===== config.mk =====
export PLATFORM = asap7
export DESIGN_NAME = switch_allocator_flat
export DESIGN_NICKNAME = d
export VERILOG_FILES = /design/src/rtl/switch_allocator_pkg.sv /design/src/rtl/switch_allocator_if.sv /design/src/rtl/switch_allocator_rr_arbiter_5.sv /design/src/rtl/switch_allocator.sv /design/src/flat_wrapper.sv
export SDC_FILE = /design/constraint.sdc
export NUM_CORES = 1
export LEC_CHECK = 0
export BUFFER_PORTS_ARGS = -buffer_cell BUFx2_ASAP7_75t_R
export CORE_MARGIN = 1
export CORE_UTILIZATION = 56
export CORNER = BC
export CTS_BUF_LIST = BUFx8_ASAP7_75t_R BUFx16f_ASAP7_75t_R
export DETAILED_ROUTE_END_ITERATION = 6
export PLACE_DENSITY = 0.86
export SKIP_LAST_GASP = 1
export SLEW_MARGIN = 20
export SYNTH_ARGS = -nofsm -noshare
export SYNTH_HDL_FRONTEND = slang
export SYNTH_SLANG_ARGS = --single-unit

===== constraint.sdc =====
# times in ps, capacitances in fF
create_clock -name clk -period 490 [get_ports clk]
set_input_delay 98 -clock clk [delete_from_list [all_inputs] [get_ports clk]]
set_output_delay 98 -clock clk [all_outputs]
set_load 1 [all_outputs]

===== src/rtl/switch_allocator_pkg.sv =====
// rtl/switch_allocator_pkg.sv - shared port indices, select encoding and FSM states
package switch_allocator_pkg;

  localparam int N_BIT_SEL = 3;
  localparam int N_PORT    = 5;

  localparam logic [N_BIT_SEL-1:0] PORT_L   = 3'd0;
  localparam logic [N_BIT_SEL-1:0] PORT_N   = 3'd1;
  localparam logic [N_BIT_SEL-1:0] PORT_E   = 3'd2;
  localparam logic [N_BIT_SEL-1:0] PORT_S   = 3'd3;
  localparam logic [N_BIT_SEL-1:0] PORT_W   = 3'd4;
  localparam logic [N_BIT_SEL-1:0] SEL_NONE = 3'd7;

  typedef enum logic {
    ST_IDLE   = 1'b0,
    ST_LOCKED = 1'b1
  } alloc_state_e;

  // Round-robin successor of a port index, wrapping W back to L.
  function automatic logic [N_BIT_SEL-1:0] next_port(input logic [N_BIT_SEL-1:0] p);
    return (p == PORT_W) ? PORT_L : p + 3'd1;
  endfunction

endpackage


===== src/rtl/switch_allocator_if.sv =====
// rtl/switch_allocator_if.sv - per-port request/select/grant bundle of the allocator
interface switch_allocator_if;
  import switch_allocator_pkg::*;

  logic [N_PORT-1:0]                req;
  logic [N_PORT-1:0][N_BIT_SEL-1:0] dest;
  logic [N_PORT-1:0]                tail;
  logic [N_PORT-1:0]                out_ready;
  logic [N_PORT-1:0][N_BIT_SEL-1:0] select;
  logic [N_PORT-1:0]                grant;
  logic [N_PORT-1:0]                out_valid;

  modport master (
    output req, dest, tail, out_ready,
    input  select, grant, out_valid
  );

  modport slave (
    input  req, dest, tail, out_ready,
    output select, grant, out_valid
  );

endinterface


===== src/rtl/switch_allocator_rr_arbiter_5.sv =====
// rtl/switch_allocator_rr_arbiter_5.sv - combinational 5-way round-robin pick starting at ptr
module rr_arbiter_5
  import switch_allocator_pkg::*;
(
  input  logic [N_PORT-1:0]    req,
  input  logic [N_BIT_SEL-1:0] ptr,
  output logic [N_PORT-1:0]    gnt_oh,
  output logic [N_BIT_SEL-1:0] gnt_idx
);

  logic [N_BIT_SEL:0] cand;
  logic               found;

  always_comb begin
    gnt_oh  = '0;
    gnt_idx = SEL_NONE;
    cand    = '0;
    found   = 1'b0;
    for (int k = 0; k < N_PORT; k++) begin
      // ptr is at most 4, so one subtraction is enough to wrap mod 5
      cand = {1'b0, ptr} + 4'(k);
      if (cand >= 4'(N_PORT)) begin
        cand = cand - 4'(N_PORT);
      end
      if (!found && req[cand[N_BIT_SEL-1:0]]) begin
        found                         = 1'b1;
        gnt_idx                       = cand[N_BIT_SEL-1:0];
        gnt_oh[cand[N_BIT_SEL-1:0]]   = 1'b1;
      end
    end
  end

endmodule


===== src/rtl/switch_allocator.sv =====
// rtl/switch_allocator.sv - per-output wormhole allocator: round-robin lock until tail flit
module switch_allocator
  import switch_allocator_pkg::*;
(
  input  logic         clk,
  input  logic         rst_n,
  switch_allocator_if.slave bus
);

  logic [N_PORT-1:0][N_PORT-1:0]    req_vec;
  logic [N_PORT-1:0][N_PORT-1:0]    win_oh;
  logic [N_PORT-1:0][N_BIT_SEL-1:0] win_idx;

  alloc_state_e                     state_q [N_PORT];
  alloc_state_e                     state_d [N_PORT];
  logic [N_PORT-1:0][N_BIT_SEL-1:0] owner_q, owner_d;
  logic [N_PORT-1:0][N_BIT_SEL-1:0] ptr_q, ptr_d;
  logic [N_PORT-1:0][N_BIT_SEL-1:0] sel_q, sel_d;
  logic [N_PORT-1:0]                xfer;
  logic [N_PORT-1:0]                grant;
  logic [N_PORT-1:0]                out_valid;

  // req_vec[o][i]: input i wants output o; destinations above W never match
  always_comb begin
    req_vec = '0;
    for (int o = 0; o < N_PORT; o++) begin
      for (int i = 0; i < N_PORT; i++) begin
        req_vec[o][i] = bus.req[i] && (bus.dest[i] == 3'(o));
      end
    end
  end

  for (genvar g = 0; g < N_PORT; g++) begin : g_arb
    rr_arbiter_5 u_arb (
      .req     (req_vec[g]),
      .ptr     (ptr_q[g]),
      .gnt_oh  (win_oh[g]),
      .gnt_idx (win_idx[g])
    );
  end

  always_comb begin
    state_d   = state_q;
    owner_d   = owner_q;
    ptr_d     = ptr_q;
    sel_d     = sel_q;
    xfer      = '0;
    grant     = '0;
    out_valid = '0;
    for (int o = 0; o < N_PORT; o++) begin
      case (state_q[o])
        ST_IDLE: begin
          if (|win_oh[o]) begin
            state_d[o] = ST_LOCKED;
            owner_d[o] = win_idx[o];
            ptr_d[o]   = next_port(win_idx[o]);
            sel_d[o]   = win_idx[o];
          end
        end
        ST_LOCKED: begin
          // a stalled or silent owner keeps the lock; nothing else can win meanwhile
          xfer[o] = bus.req[owner_q[o]] && bus.out_ready[o];
          if (xfer[o]) begin
            out_valid[o]        = 1'b1;
            grant[owner_q[o]]   = 1'b1;
            if (bus.tail[owner_q[o]]) begin
              state_d[o] = ST_IDLE;
              sel_d[o]   = SEL_NONE;
            end
          end
        end
      endcase
    end
  end

  always_ff @(posedge clk or negedge rst_n) begin
    if (!rst_n) begin
      for (int o = 0; o < N_PORT; o++) begin
        state_q[o] <= ST_IDLE;
        owner_q[o] <= PORT_L;
        ptr_q[o]   <= PORT_L;
        sel_q[o]   <= SEL_NONE;
      end
    end else begin
      state_q <= state_d;
      owner_q <= owner_d;
      ptr_q   <= ptr_d;
      sel_q   <= sel_d;
    end
  end

  assign bus.select    = sel_q;
  assign bus.grant     = grant;
  assign bus.out_valid = out_valid;

endmodule


===== src/flat_wrapper.sv =====
// flat-port wrapper written by rule: the top's interface ports become plain ports
module switch_allocator_flat import switch_allocator_pkg::*;
  (clk, rst_n, bus_req, bus_dest, bus_tail, bus_out_ready, bus_select, bus_grant, bus_out_valid);
  switch_allocator_if bus_i ();
  input  logic clk;
  input  logic rst_n;
  input wire logic [$bits(bus_i.req)-1:0] bus_req;
  input wire logic [$bits(bus_i.dest)-1:0] bus_dest;
  input wire logic [$bits(bus_i.tail)-1:0] bus_tail;
  input wire logic [$bits(bus_i.out_ready)-1:0] bus_out_ready;
  output wire logic [$bits(bus_i.select)-1:0] bus_select;
  output wire logic [$bits(bus_i.grant)-1:0] bus_grant;
  output wire logic [$bits(bus_i.out_valid)-1:0] bus_out_valid;
  assign bus_i.req = bus_req;
  assign bus_i.dest = bus_dest;
  assign bus_i.tail = bus_tail;
  assign bus_i.out_ready = bus_out_ready;
  assign bus_select = bus_i.select;
  assign bus_grant = bus_i.grant;
  assign bus_out_valid = bus_i.out_valid;
  switch_allocator u_core (.clk(clk), .rst_n(rst_n), .bus(bus_i));
endmodule

### Yosys cells after proc, flatten, opt, wreduce, memory -nomap -nowiden

Cells that the tools add are included.

| operators by class | value |
|---|---|
| $add $sub $neg | 50 |
| $lt $le $gt $ge | 85 |
| eq/ne operators | 40 |
| muxes and demuxes | 290 |
| bitwise gates (word level) | 29 |
| reductions and logical operators | 120 |

Operators by type and width:

| cell | count |
|---|---|
| $mux W3 | 70 |
| $mux W5 | 35 |
| $lt A3 B4 Y1 const B | 30 |
| $or A5 B5 Y5 | 24 |
| $mux W1 | 110 |
| $bmux W1 S3 | 35 |
| $demux W1 S3 | 30 |
| $ge A3 B1 Y1 const B | 30 |
| $ge A4 B3 Y1 const B | 20 |
| $logic_and A1 B1 Y1 | 80 |
| $sub A3 B3 Y3 const B | 25 |
| $add A3 B2 Y4 const B | 10 |
| $eq A3 B2 Y1 const B | 10 |
| $eq A3 B3 Y1 const B | 10 |
| $pmux W3 S2 | 5 |
| $reduce_or A5 Y1 | 5 |
| $add A3 B1 Y4 const B | 5 |
| $add A3 B3 Y4 const B | 5 |
| $logic_not A1 Y1 | 20 |
| $ne A2 B2 Y1 const B | 10 |
| $add A3 B1 Y3 const B | 5 |
| $eq A3 B1 Y1 const B | 5 |
| $ge A3 B3 Y1 const B | 5 |
| $logic_not A3 Y1 | 5 |
| other kinds (5) | 25 |

| word-level totals | value |
|---|---|
| flip-flop bits (word level) | 50 |
| input port bits | 32 |
| logic and storage cells | 634 |

### Longest topological paths before layout

Gate-level depths: netlist (run 1).

| logic depth | value |
|---|---|
| depth after elaboration | 20 |
| depth in mapped cells | 14 |
| mapped depth without buffers | 10 |

### Cells and area by module

A second synthesis (run 1) with hierarchy kept.

| unflattened totals | value |
|---|---|
| cell total of the unflattened synthesis | 1181 |
| area, all modules | 130.753 um^2 |

By module, submodules not included:

| module | times used | cells each | area each (um^2) | sequential area each (um^2) |
|---|---|---|---|---|
| switch_allocator | 1 | 414 | 51.030 | 18.954 |
| rr_arbiter_5 (u_core.g_arb[1].u_arb ...) | 3 | 155 | 15.951 | 0.000 |
| rr_arbiter_5 (u_core.g_arb[0].u_arb) | 1 | 153 | 16.373 | 0.000 |
| rr_arbiter_5 (u_core.g_arb[4].u_arb) | 1 | 149 | 15.499 | 0.000 |

### Worst setup path after synthesis (run 1)

OpenSTA, ideal clock, no wires.

| path | value |
|---|---|
| path type | in2out |
| start | in bus_req[2] |
| end | out bus_grant[3] |
| arrival time | 302.2 ps |
| data required time | 392.0 ps |
| path slack | 89.8 ps |
| stages | 13 |
| path buffers | 3 |
| cell sequence | BUFx2 > BUFx2 > AND2x2 > AO21x1 > AND3x1 > AO21x1 > AND3x1 > BUFx2 > AND2x2 > AO22x1 > OR3x1 > AOI21x1 > INVx1 |

| on the way | value |
|---|---|
| cells in the longest elaborated chain, start to end | 17 |

RTL lines:

| element | line | source |
|---|---|---|
| start, declared | flat_wrapper.sv:7 | `input wire logic [$bits(bus_i.req)-1:0] bus_req;` |
| $bmux W1 S3 | switch_allocator.sv:62 | `xfer[o] = bus.req[owner_q[o]] && bus.out_ready[o];` |
| $mux W1 (implied by the code) | switch_allocator.sv:62 |  |
| $logic_and A1 B1 Y1 | switch_allocator.sv:62 |  |
| $mux W5 | switch_allocator.sv:63 | `if (xfer[o]) begin` |
| $mux W5 | switch_allocator.sv:51 | `case (state_q[o])` |
| $or A5 B5 Y5 (no source line) | n/a |  |
| $mux W5 | switch_allocator.sv:63 |  |
| $mux W5 | switch_allocator.sv:51 |  |
| $or A5 B5 Y5 (no source line) | n/a |  |
| $mux W5 | switch_allocator.sv:63 |  |
| $mux W5 | switch_allocator.sv:51 |  |
| $or A5 B5 Y5 (no source line) | n/a |  |
| $mux W5 | switch_allocator.sv:63 |  |
| $mux W5 | switch_allocator.sv:51 |  |
| $or A5 B5 Y5 (no source line) | n/a |  |
| $mux W5 | switch_allocator.sv:63 |  |
| $mux W5 * | switch_allocator.sv:51 |  |
| end, declared | flat_wrapper.sv:12 | `output wire logic [$bits(bus_i.grant)-1:0] bus_grant;` |

Mark *: on every way between the ends. The rest lies on a longest branch, timed or not. The select of a mux whose other input is x is not followed.

### Final worst setup path (run 1)

| path | value |
|---|---|
| start | in bus_req[2] |
| end | out bus_grant[4] |

The elaborated chain is that of the path after synthesis.

==> results of run 1 <==
## power by group
part / leakage (nW) / internal, mW / switching (mW)
combinational: 67.4 / 0.672 / 0.793
clock: 1.08 / 0.0589 / 0.0594
sequential: 5.98 / 0.234 / 0.122
total: 74.4 / 0.965 / 0.974
## kinds of logic after synthesis
group	after synthesis	share of synthesized area [%]
buffers and inverters	154	8.89
flip-flops	50	16.7
AND/OR/NAND/NOR	434	36.4
XOR/XNOR	14	1.99
AO/OA/AOI/OAI	334	35.8
adder cells (fa/ha/maj)	2	0.232
other	1	0.0386
## how the worst max path moves through the flow
stage | startpoint | endpoint | slack (ps)
floorplan | bus_req[2] | bus_grant[3] | 90
global placement | bus_req[2] | u_core.ptr_q[7] | 68
detailed placement | bus_req[1] | u_core.ptr_q[7] | 63
CTS | bus_req[2] | bus_grant[4] | 72
global route | bus_req[2] | bus_grant[3] | 64
finish | bus_req[2] | bus_grant[4] | 70
## worst max-delay path: stages
cell,delay (ps)
BUFx2,26
INVx1,27
OA211x2,26
NOR2x1,8
AO32x1,22
AND3x1,26
AO32x1,30
AO221x1,23
AO21x1,18
BUFx2,15
## cells in the final DEF, fill, tap and decap left out, drive strengths merged, types with 2 or more instances in the layout
| cell | instances |
|---|---|
| INV | 87 |
| AND2 | 78 |
| NAND2 | 76 |
| AO21 | 74 |
| BUF | 74 |
| OA21 | 58 |
| AND3 | 50 |
| DFFASRHQN | 50 |
| TIEHI | 50 |
| OR3 | 48 |
| NOR2 | 45 |
| AOI21 | 37 |
| AND4 | 32 |
| OR2 | 31 |
| OR4 | 31 |
| AO32 | 29 |
| OA211 | 23 |
| AO22 | 20 |
| OAI21 | 19 |
| OR5 | 15 |
| AO221 | 13 |
| NOR3 | 12 |
| AOI211 | 12 |
| AND5 | 10 |
| XNOR2 | 10 |
| AOI22 | 9 |
| AOI221 | 8 |
| AO31 | 6 |
| NAND3 | 6 |
| OA31 | 5 |
| OAI22 | 5 |
| OA22 | 5 |
| XOR2 | 4 |
| AO33 | 3 |
| AO211 | 3 |
| MAJ | 2 |
| OA33 | 2 |
## sequential cells by signal, indices dropped and copies added (netlist names)
signal,count
u_core.bus.select,15
u_core.owner_q,15
u_core.ptr_q,15
u_core.state_q,5
## routing by layer
metal  GRT usage [%]  up-vias  part of all wire (%)  wire, µm
M7                 0        -                     0         0
M6                 0        0                  0.14         4
M5              3.27        6                   3.9       109
M4              2.78      102                    14       407
M3              25.7     1024                    50      1400
M2              29.1     5524                    32       891
M1                 -     3734                     -         -
## cell type report
class,instances,area [µm²],share of cell area [%]
sequential,50,19.0,16.0
tap,104,3.03,2.56
clock inverter,2,0.204,0.172
clock buffer,6,1.05,0.885
multi-input combinational,784,84.3,71.1
timing repair buffer,68,5.13,4.33
tie,50,2.19,1.84
inverter,85,3.78,3.18
## through the flow
stage	total power, mW	setup slack, ps	std cells	util (%)	hold WS (ps)
after global routing	2.00	63.7	1149	59.7	42.4
after floorplan	1.69	89.8	1038	-	39.3
after global placement	1.78	67.7	1141	59.1	40.2
final	1.94	69.8	1149	59.7	41.5
after detailed placement	1.80	63.3	1141	59.1	41.5
after CTS	1.92	72.2	1149	59.7	41.7
==> results.yml, run 1 <==
critical_path:
  startpoint_type: "input pin"
  arrival_ps: 322
  worstSetupEndpointType: "primary output"
  r2r-end: "u_core.ptr_q[7]"
  critPathKind: "in -> out"
  r2r_slack_ps: 71
  reg2regPathDepth: 10
  worstPathRequired_ps: 392
  worst-path-max-fanout: 17
  worstReg2RegStart: "u_core.ptr_q[6]"
hold_path:
  min-delay-start: "u_core.state_q[2]"
  min_to: "u_core.bus.select[8]"
  hp-class: "reg -> reg"
  hold_path_depth: 1
synth:
  ys_seq_area_share_pct: 16.7
  synth_top_area_cell: "DFFASRHQNx1"
  synthTopCellsByArea: "DFFASRHQNx1 (17%), AND2x2 (6.0%), NAND2x1 (5.9%), AO21x1 (5.7%), OA21x2 (5.2%)"
  synthCells: 989
  ys_warn_count: 1
  synth-async-reset-ratio_pct: 100
  yosys.cell_count.top_type: "INVx1"
  ys_types: 54
  ys_seq_elements: 50
  synth_common_cells: "INVx1 (82), AND2x2 (78), NAND2x1 (76), AO21x1 (74), OA21x2 (58)"
  netlist.area_leader.share_pct: 16.7
  syn_area_per_cell_um2: 0.115
  syn_area_um2: 113
  synth_flop_cell: "DFFASRHQNx1"
die:
  die_w_um: 16.2
  die_area_um2: 263
  initial_core_util_pct: 57.1
  num_io_pins: 57
  row_count: 52
  fp.dieH_um: 16.2
  coreArea_um2: 199
pwr:
  ir_drop_v: 0.00412
  power.density_nw_per_um2: 16300
  leakagePower_nw: 74.4
layout:
  finalInstanceArea_um2: 119
  syn_to_final_growth_pct: 4.64
  drive_above_1_share_pct: 30.9
  diodes: 0
  final_nets: 1076
  fillers: 1056
global_route:
  grt_pass1_vias: 8909
  grt_max_degree: 51
  overflow: 0
  grt_pass1_wl_um: 4390
  grt_usage_pct: 12.6
cts:
  clock_latency_ps: 40
  hold_buffers: 0
  cts_buffers: 5
  cts_max_level: 2
  clockBufferDepth: 2
  cts.sinks: 50
  cts_resized: 0
  postCtsSetupRepairBufs: 0
  root_buffer: "BUFx8"
  clk_pin_slew_ps: 16
  cts_tree: "built"
placed_design:
  gp_congestion: 0.636
  portBuffers: 56
  dpl_cell_area_um2: 117
  dp_hpwl_um: 2180
timing:
  hold_violations: 0
  setup_viol: 0
  worst_pin_slew_ps: 193
  fmaxAchievable_ghz: 2.38
  drv_slew: 0
  maxSlewHeadroom_pct: 39.8
  skew_ps: 1.65
  fin_crit_sh_pct: 85.8
  setup_tns_ps: 0
  fin_crit_ps: 420
  rsz0062_at_grt: "no"
drt:
  finalWirelength_um: 2810
  first_pass_iters: 4
  drc_errors: 0
  drt_iter0_drc: 288
  vias_per_cell: 9.04
  wire_per_inst_um: 2.45
  ant_nets: 0
  num_vias: 10390
outcome:
  status: "finished clean"
flow_run:
  drv_cap: 0
No activity file was read; power rests on OpenSTA's default activity.
==> run 2: changes to the inputs <==
PLACE_DENSITY = 0.89   (was 0.86)
clock period = 365 ps   (was 490 ps; I/O delays follow)
==> run 2 against run 1 <==
  * Sequential power up 14%
  * Non-clock buffer count increased by 75
  * Sequential cell count stayed put
  * Clock skew grew 0.19 ps
  * Setup slack lost 68 ps
  * Clock-buffer cell count shrank 1
  * Combinational power is 47% higher
  * Critical endpoint is now bus_grant[0]
==> results.yml, run 2 (synthesized netlist as in run 1, its figures left out) <==
outcome:
  status: "finished clean"
global_route:
  grt_pass1_vias: 9186
  overflow: 0
  grt_pass1_wl_um: 4490
  grt_usage_pct: 12.8
  grt_max_degree: 41
flow_run:
  drv_cap: 0
pwr:
  ir_drop_v: 0.00727
  power.internal_mw: 1.37
  power_frac_clock_pct: 5.1
  power.density_nw_per_um2: 21400
  combPwrFrac_pct: 79.8
  p_total_mw: 2.69
  p_sw_share_pct: 49.0
  leakagePower_nw: 82.1
  p_seq_share_pct: 15.1
  p_sw_mw: 1.32
die:
  coreArea_um2: 199
  die_area_um2: 263
  die_w_um: 16.2
  row_count: 52
  fp.dieH_um: 16.2
  initial_core_util_pct: 57.1
  num_io_pins: 57
layout:
  finalInstanceArea_um2: 126
  diodes: 0
  final_nets: 1151
  syn_to_final_growth_pct: 10.9
  fillers: 954
  drive_above_1_share_pct: 35.8
  final_cell_mix: "INVx1 (80), AND2x2 (78), NAND2x1 (76), BUFx3 (76), AO21x1 (73)"
  final_common_cell: "INVx1"
critical_path:
  crit_chain: "BUFx2 -> BUFx6f -> AND2x2 -> AO21x1 -> AO32x1 -> OA211x2 -> NAND2x1 -> INVx1 -> AO33x2 -> OR3x1 -> BUFx2"
  worst-path-max-fanout: 9
  cp_top_family: "compound AO/OA/AOI/OAI gates"
  critPathKind: "in -> out"
  startpoint_type: "input pin"
  cp_slowest_cell: "AO33x2"
  path_buf_inv: 4
  worstSetupEndpointType: "primary output"
  cp_common_cell: "BUFx2"
  worstPathRequired_ps: 292
  arrival_ps: 290
  cpPeakStageDelay_ps: 31
drt:
  vias_per_cell: 8.56
  first_pass_iters: 7
  num_vias: 10469
  drt_iter0_drc: 351
  ant_nets: 0
  finalWirelength_um: 2840
  wire_per_inst_um: 2.32
  wl_m4_um: 402
  wl_m3_um: 1440
  top_layer_used: "M5"
  routedLengthm2_um: 898
  drc_errors: 0
timing:
  hold_violations: 0
  fmaxAchievable_ghz: 2.75
  setup_tns_ps: 0
  fin_crit_ps: 363
  fin_crit_sh_pct: 99.5
  maxSlewHeadroom_pct: 43.2
  worst_pin_slew_ps: 182
  skew_ps: 1.84
  drv_slew: 0
  rsz0062_at_grt: "yes"
  setup_viol: 0
cts:
  root_buffer: "BUFx8"
  cts_max_level: 2
  clock_latency_ps: 38
  hold_buffers: 0
  cts_buffers: 5
  cts_tree: "built"
  clk_pin_slew_ps: 14
  clockBufferDepth: 2
  cts.sinks: 50
placed_design:
  gp_congestion: 0.617
  dp_hpwl_um: 2280
  portBuffers: 56
  dpl_cell_area_um2: 124
hold_path:
  hp-class: "reg -> reg"
## run 2: cell types whose count changed in the layout (fill, tap and decap cells not counted)
| cell | delta |
|---|---|
| INVx1 | -2 |
| INVx5 | -2 |
| AND3x2 | +1 |
| BUFx6f | +11 |
| BUFx8 | -1 |
| AO21x1 | -1 |
| AO21x2 | +1 |
| AND3x1 | -1 |
| INVx4 | +2 |
| INVx2 | +2 |
| BUFx3 | +64 |
## run 2: power by group through the flow
| stage | Clock (mW) | Sequential [mW] | Combinational [mW] |
|---|---|---|---|
| CTS | 0.138 | 0.417 | 2.09 |
| floorplan | 0 | 0.371 | 1.89 |
| global placement | 0 | 0.419 | 2.06 |
| global route | 0.144 | 0.413 | 2.22 |
| finish | 0.136 | 0.407 | 2.14 |
| detailed placement | 0 | 0.420 | 2.09 |
## run 2: routing by layer
metal	track usage, %	vias up
M6	0	0
M1	-	3884
M3	27.0	980
M7	0	-
M4	2.72	97
M5	2.76	0
M2	29.3	5508
## run 2: stage by stage
stage               cells  worst slack, ps  hold WS [ps]  utilization, %
floorplan            1038            0.926          39.3               -
global placement     1211            -5.40          41.0            62.4
detailed placement   1211            -6.24          40.6            62.4
CTS                  1218           0.0304          41.2            63.0
global route         1223            -3.49          42.4            63.3
finish               1223             1.79          41.1            63.3
## run 2: what timing repair did
item,4_1_cts,5_1_grt
gates resized for setup,1,3
setup buffers,0,5
pin swaps,0,0
setup endpoints to repair,2,13
## run 2: layout make-up
class / instances / area, µm² / share of cell area (%)
Multi-Input combinational cell: 784 / 84.3 / 67.1
Sequential cell: 50 / 19.0 / 15.1
Timing Repair Buffer: 143 / 12.3 / 9.81
Inverter: 85 / 3.81 / 3.03
Tap cell: 104 / 3.03 / 2.41
Tie cell: 50 / 2.19 / 1.74
Clock buffer: 5 / 0.875 / 0.696
Clock inverter: 2 / 0.175 / 0.139
## run 2: final timing paths
check	endpoint	startpoint	slack (ps)	cells after the start
max	bus_grant[0]	bus_req[2]	2	11
min	u_core.bus.select[8]	u_core.state_q[2]	41	1
max reg2reg	u_core.owner_q[8]	u_core.ptr_q[6]	6	12
min reg2reg	u_core.bus.select[8]	u_core.state_q[2]	41	1
max in group asynchronous	u_core.owner_q[6]	rst_n	226	2
min in group asynchronous	u_core.ptr_q[1]	rst_n	53	1
==> run 3: changes to the inputs <==
BUFFER_PORTS_ARGS = -buffer_cell BUFx4_ASAP7_75t_R   (was -buffer_cell BUFx2_ASAP7_75t_R)
PLACE_DENSITY = 0.86   (was 0.89)
clock period = 445 ps   (was 365 ps; I/O delays follow)
==> run 3 against run 2 <==
  * Setup slack better by 37 ps
  * Critical endpoint is now bus_grant[4]
  * Sequential power is 6.9% lower
  * Critical path depth is 1 lower
  * Die area stayed put
  * Total power is 20% lower
  * Via count is 2.2% lower
  * Combinational power is 22% lower
  * Wire length is 1.4% lower
  * Clock skew is 1.2 ps higher
  * Global-route usage is 0.32 points lower
  * Utilization is 2.4 points lower
  * Clock-buffer cell count is 1 higher
==> results.yml, run 3 (synthesized netlist as in run 1, its figures left out) <==
critical_path:
  cp_slowest_cell: "AO32x1"
  worstSetupEndpointType: "primary output"
  crit_chain: "BUFx4 -> INVx1 -> OA211x2 -> NOR2x1 -> AO32x1 -> AND3x1 -> AO32x1 -> AO221x1 -> AO21x1 -> BUFx4"
  crit_end: "bus_grant[4]"
  startpoint_type: "input pin"
  crit_start: "bus_req[2]"
  arrival_ps: 317
  worstPathRequired_ps: 356
  worstReg2RegStart: "u_core.ptr_q[6]"
  cpPeakStageDelay_ps: 30
  r2r_slack_ps: 43
  r2r-end: "u_core.ptr_q[7]"
  reg2regPathDepth: 10
  worst-path-max-fanout: 17
  critPathKind: "in -> out"
layout:
  syn_to_final_growth_pct: 6.70
  final_common_cell: "INVx1"
  finalInstanceArea_um2: 121
  diodes: 0
  drive_above_1_share_pct: 31.4
  final_nets: 1084
  finalNonFillerCells: 1157
  final_cell_mix: "INVx1 (82), AND2x2 (78), NAND2x1 (76), AO21x1 (74), OA21x2 (58)"
  final_core_util_pct: 60.9
placed_design:
  dp.cells: 1149
  gp_congestion: 0.597
  portBuffers: 56
  dpl_cell_area_um2: 120
  dp_slack_ps: 34.0
  dp_hpwl_um: 2210
cts:
  cts.sinks: 50
  clk_pin_slew_ps: 16
  postCtsSetupRepairBufs: 0
  hold_buffers: 0
  cts_tree: "built"
  clock_latency_ps: 41
  cts_max_level: 2
  cts_buffers: 5
  cts_resized: 0
  root_buffer: "BUFx8"
  clockBufferDepth: 2
die:
  num_io_pins: 57
  coreArea_um2: 199
  die_area_um2: 263
  fp.dieH_um: 16.2
  die_w_um: 16.2
  initial_core_util_pct: 57.1
  row_count: 52
timing:
  hold_violations: 0
  fmaxAchievable_ghz: 2.46
  setup_viol: 0
  finalWorstSetupSlack_ps: 39.3
  whs_ps: 40.6
  maxSlewHeadroom_pct: 50.9
  fin_crit_ps: 406
  worst_pin_slew_ps: 157
  drv_slew: 0
  skew_ps: 3.08
  setup_tns_ps: 0
  fin_crit_sh_pct: 91.2
  rsz0062_at_grt: "no"
drt:
  ant_nets: 0
  finalWirelength_um: 2800
  vias_per_cell: 8.85
  num_vias: 10236
  wire_per_inst_um: 2.42
  first_pass_iters: 4
  drt_iter0_drc: 308
  drc_errors: 0
global_route:
  overflow: 0
  grt_usage_pct: 12.5
  grt_max_degree: 51
  grt_pass1_wl_um: 4350
  grt_pass1_vias: 8750
pwr:
  power.density_nw_per_um2: 17900
  ir_drop_v: 0.00493
  leakagePower_nw: 77.4
  p_total_mw: 2.16
outcome:
  status: "finished clean"
hold_path:
  hp-class: "reg -> reg"
flow_run:
  drv_cap: 0
-- run 3: cell types whose count changed in the layout (fill, tap and decap cells not counted), moves of 11 or more --
cell	before	now
BUFx6f	11	0
BUFx2	56	0
BUFx3	76	20
BUFx4	0	56
-- run 3: worst min path at each step --
stage,start,endpoint,slack (ps),depth (start not counted)
final,u_core.state_q[2],u_core.bus.select[8],41,1
after detailed placement,u_core.state_q[2],u_core.bus.select[8],41,1
after CTS,u_core.state_q[2],u_core.bus.select[8],41,1
after global placement,u_core.state_q[2],u_core.bus.select[8],40,1
after global routing,u_core.state_q[2],u_core.bus.select[8],42,1
after floorplan,u_core.state_q[2],u_core.bus.select[8],39,1
-- run 3: power by group --
group | total [mW] | leakage [nW] | internal (mW) | switching, mW
Sequential | 0.379 | 5.98 | 0.257 | 0.122
Combinational | 1.66 | 70.3 | 0.772 | 0.884
Clock | 0.127 | 1.08 | 0.0648 | 0.0625
-- run 3: layout make-up --
cell class	count	area, µm²
clock buffer	6	1.05
clock inverter	2	0.204
fill	1069	77.7
inverter	85	3.78
multi-input combinational	784	84.3
sequential	50	19.0
tap	104	3.03
tie	50	2.19
timing repair buffer	76	7.46
-- run 3: per-layer routing --
metal | vias to the layer above | GRT usage [%] | wire (µm)
M1 | 3749 | - | -
M4 | 93 | 2.81 | 386
M7 | - | 0 | 0
M2 | 5458 | 28.9 | 922
M5 | 2 | 2.42 | 78
M3 | 934 | 26.2 | 1410
M6 | 0 | 0 | 0
-- run 3: critical path, delay by kind of cell --
kind | cells | cell delay [ps]
simple gates | 2 | 37
compound gates | 5 | 120
buf+inv | 3 | 66
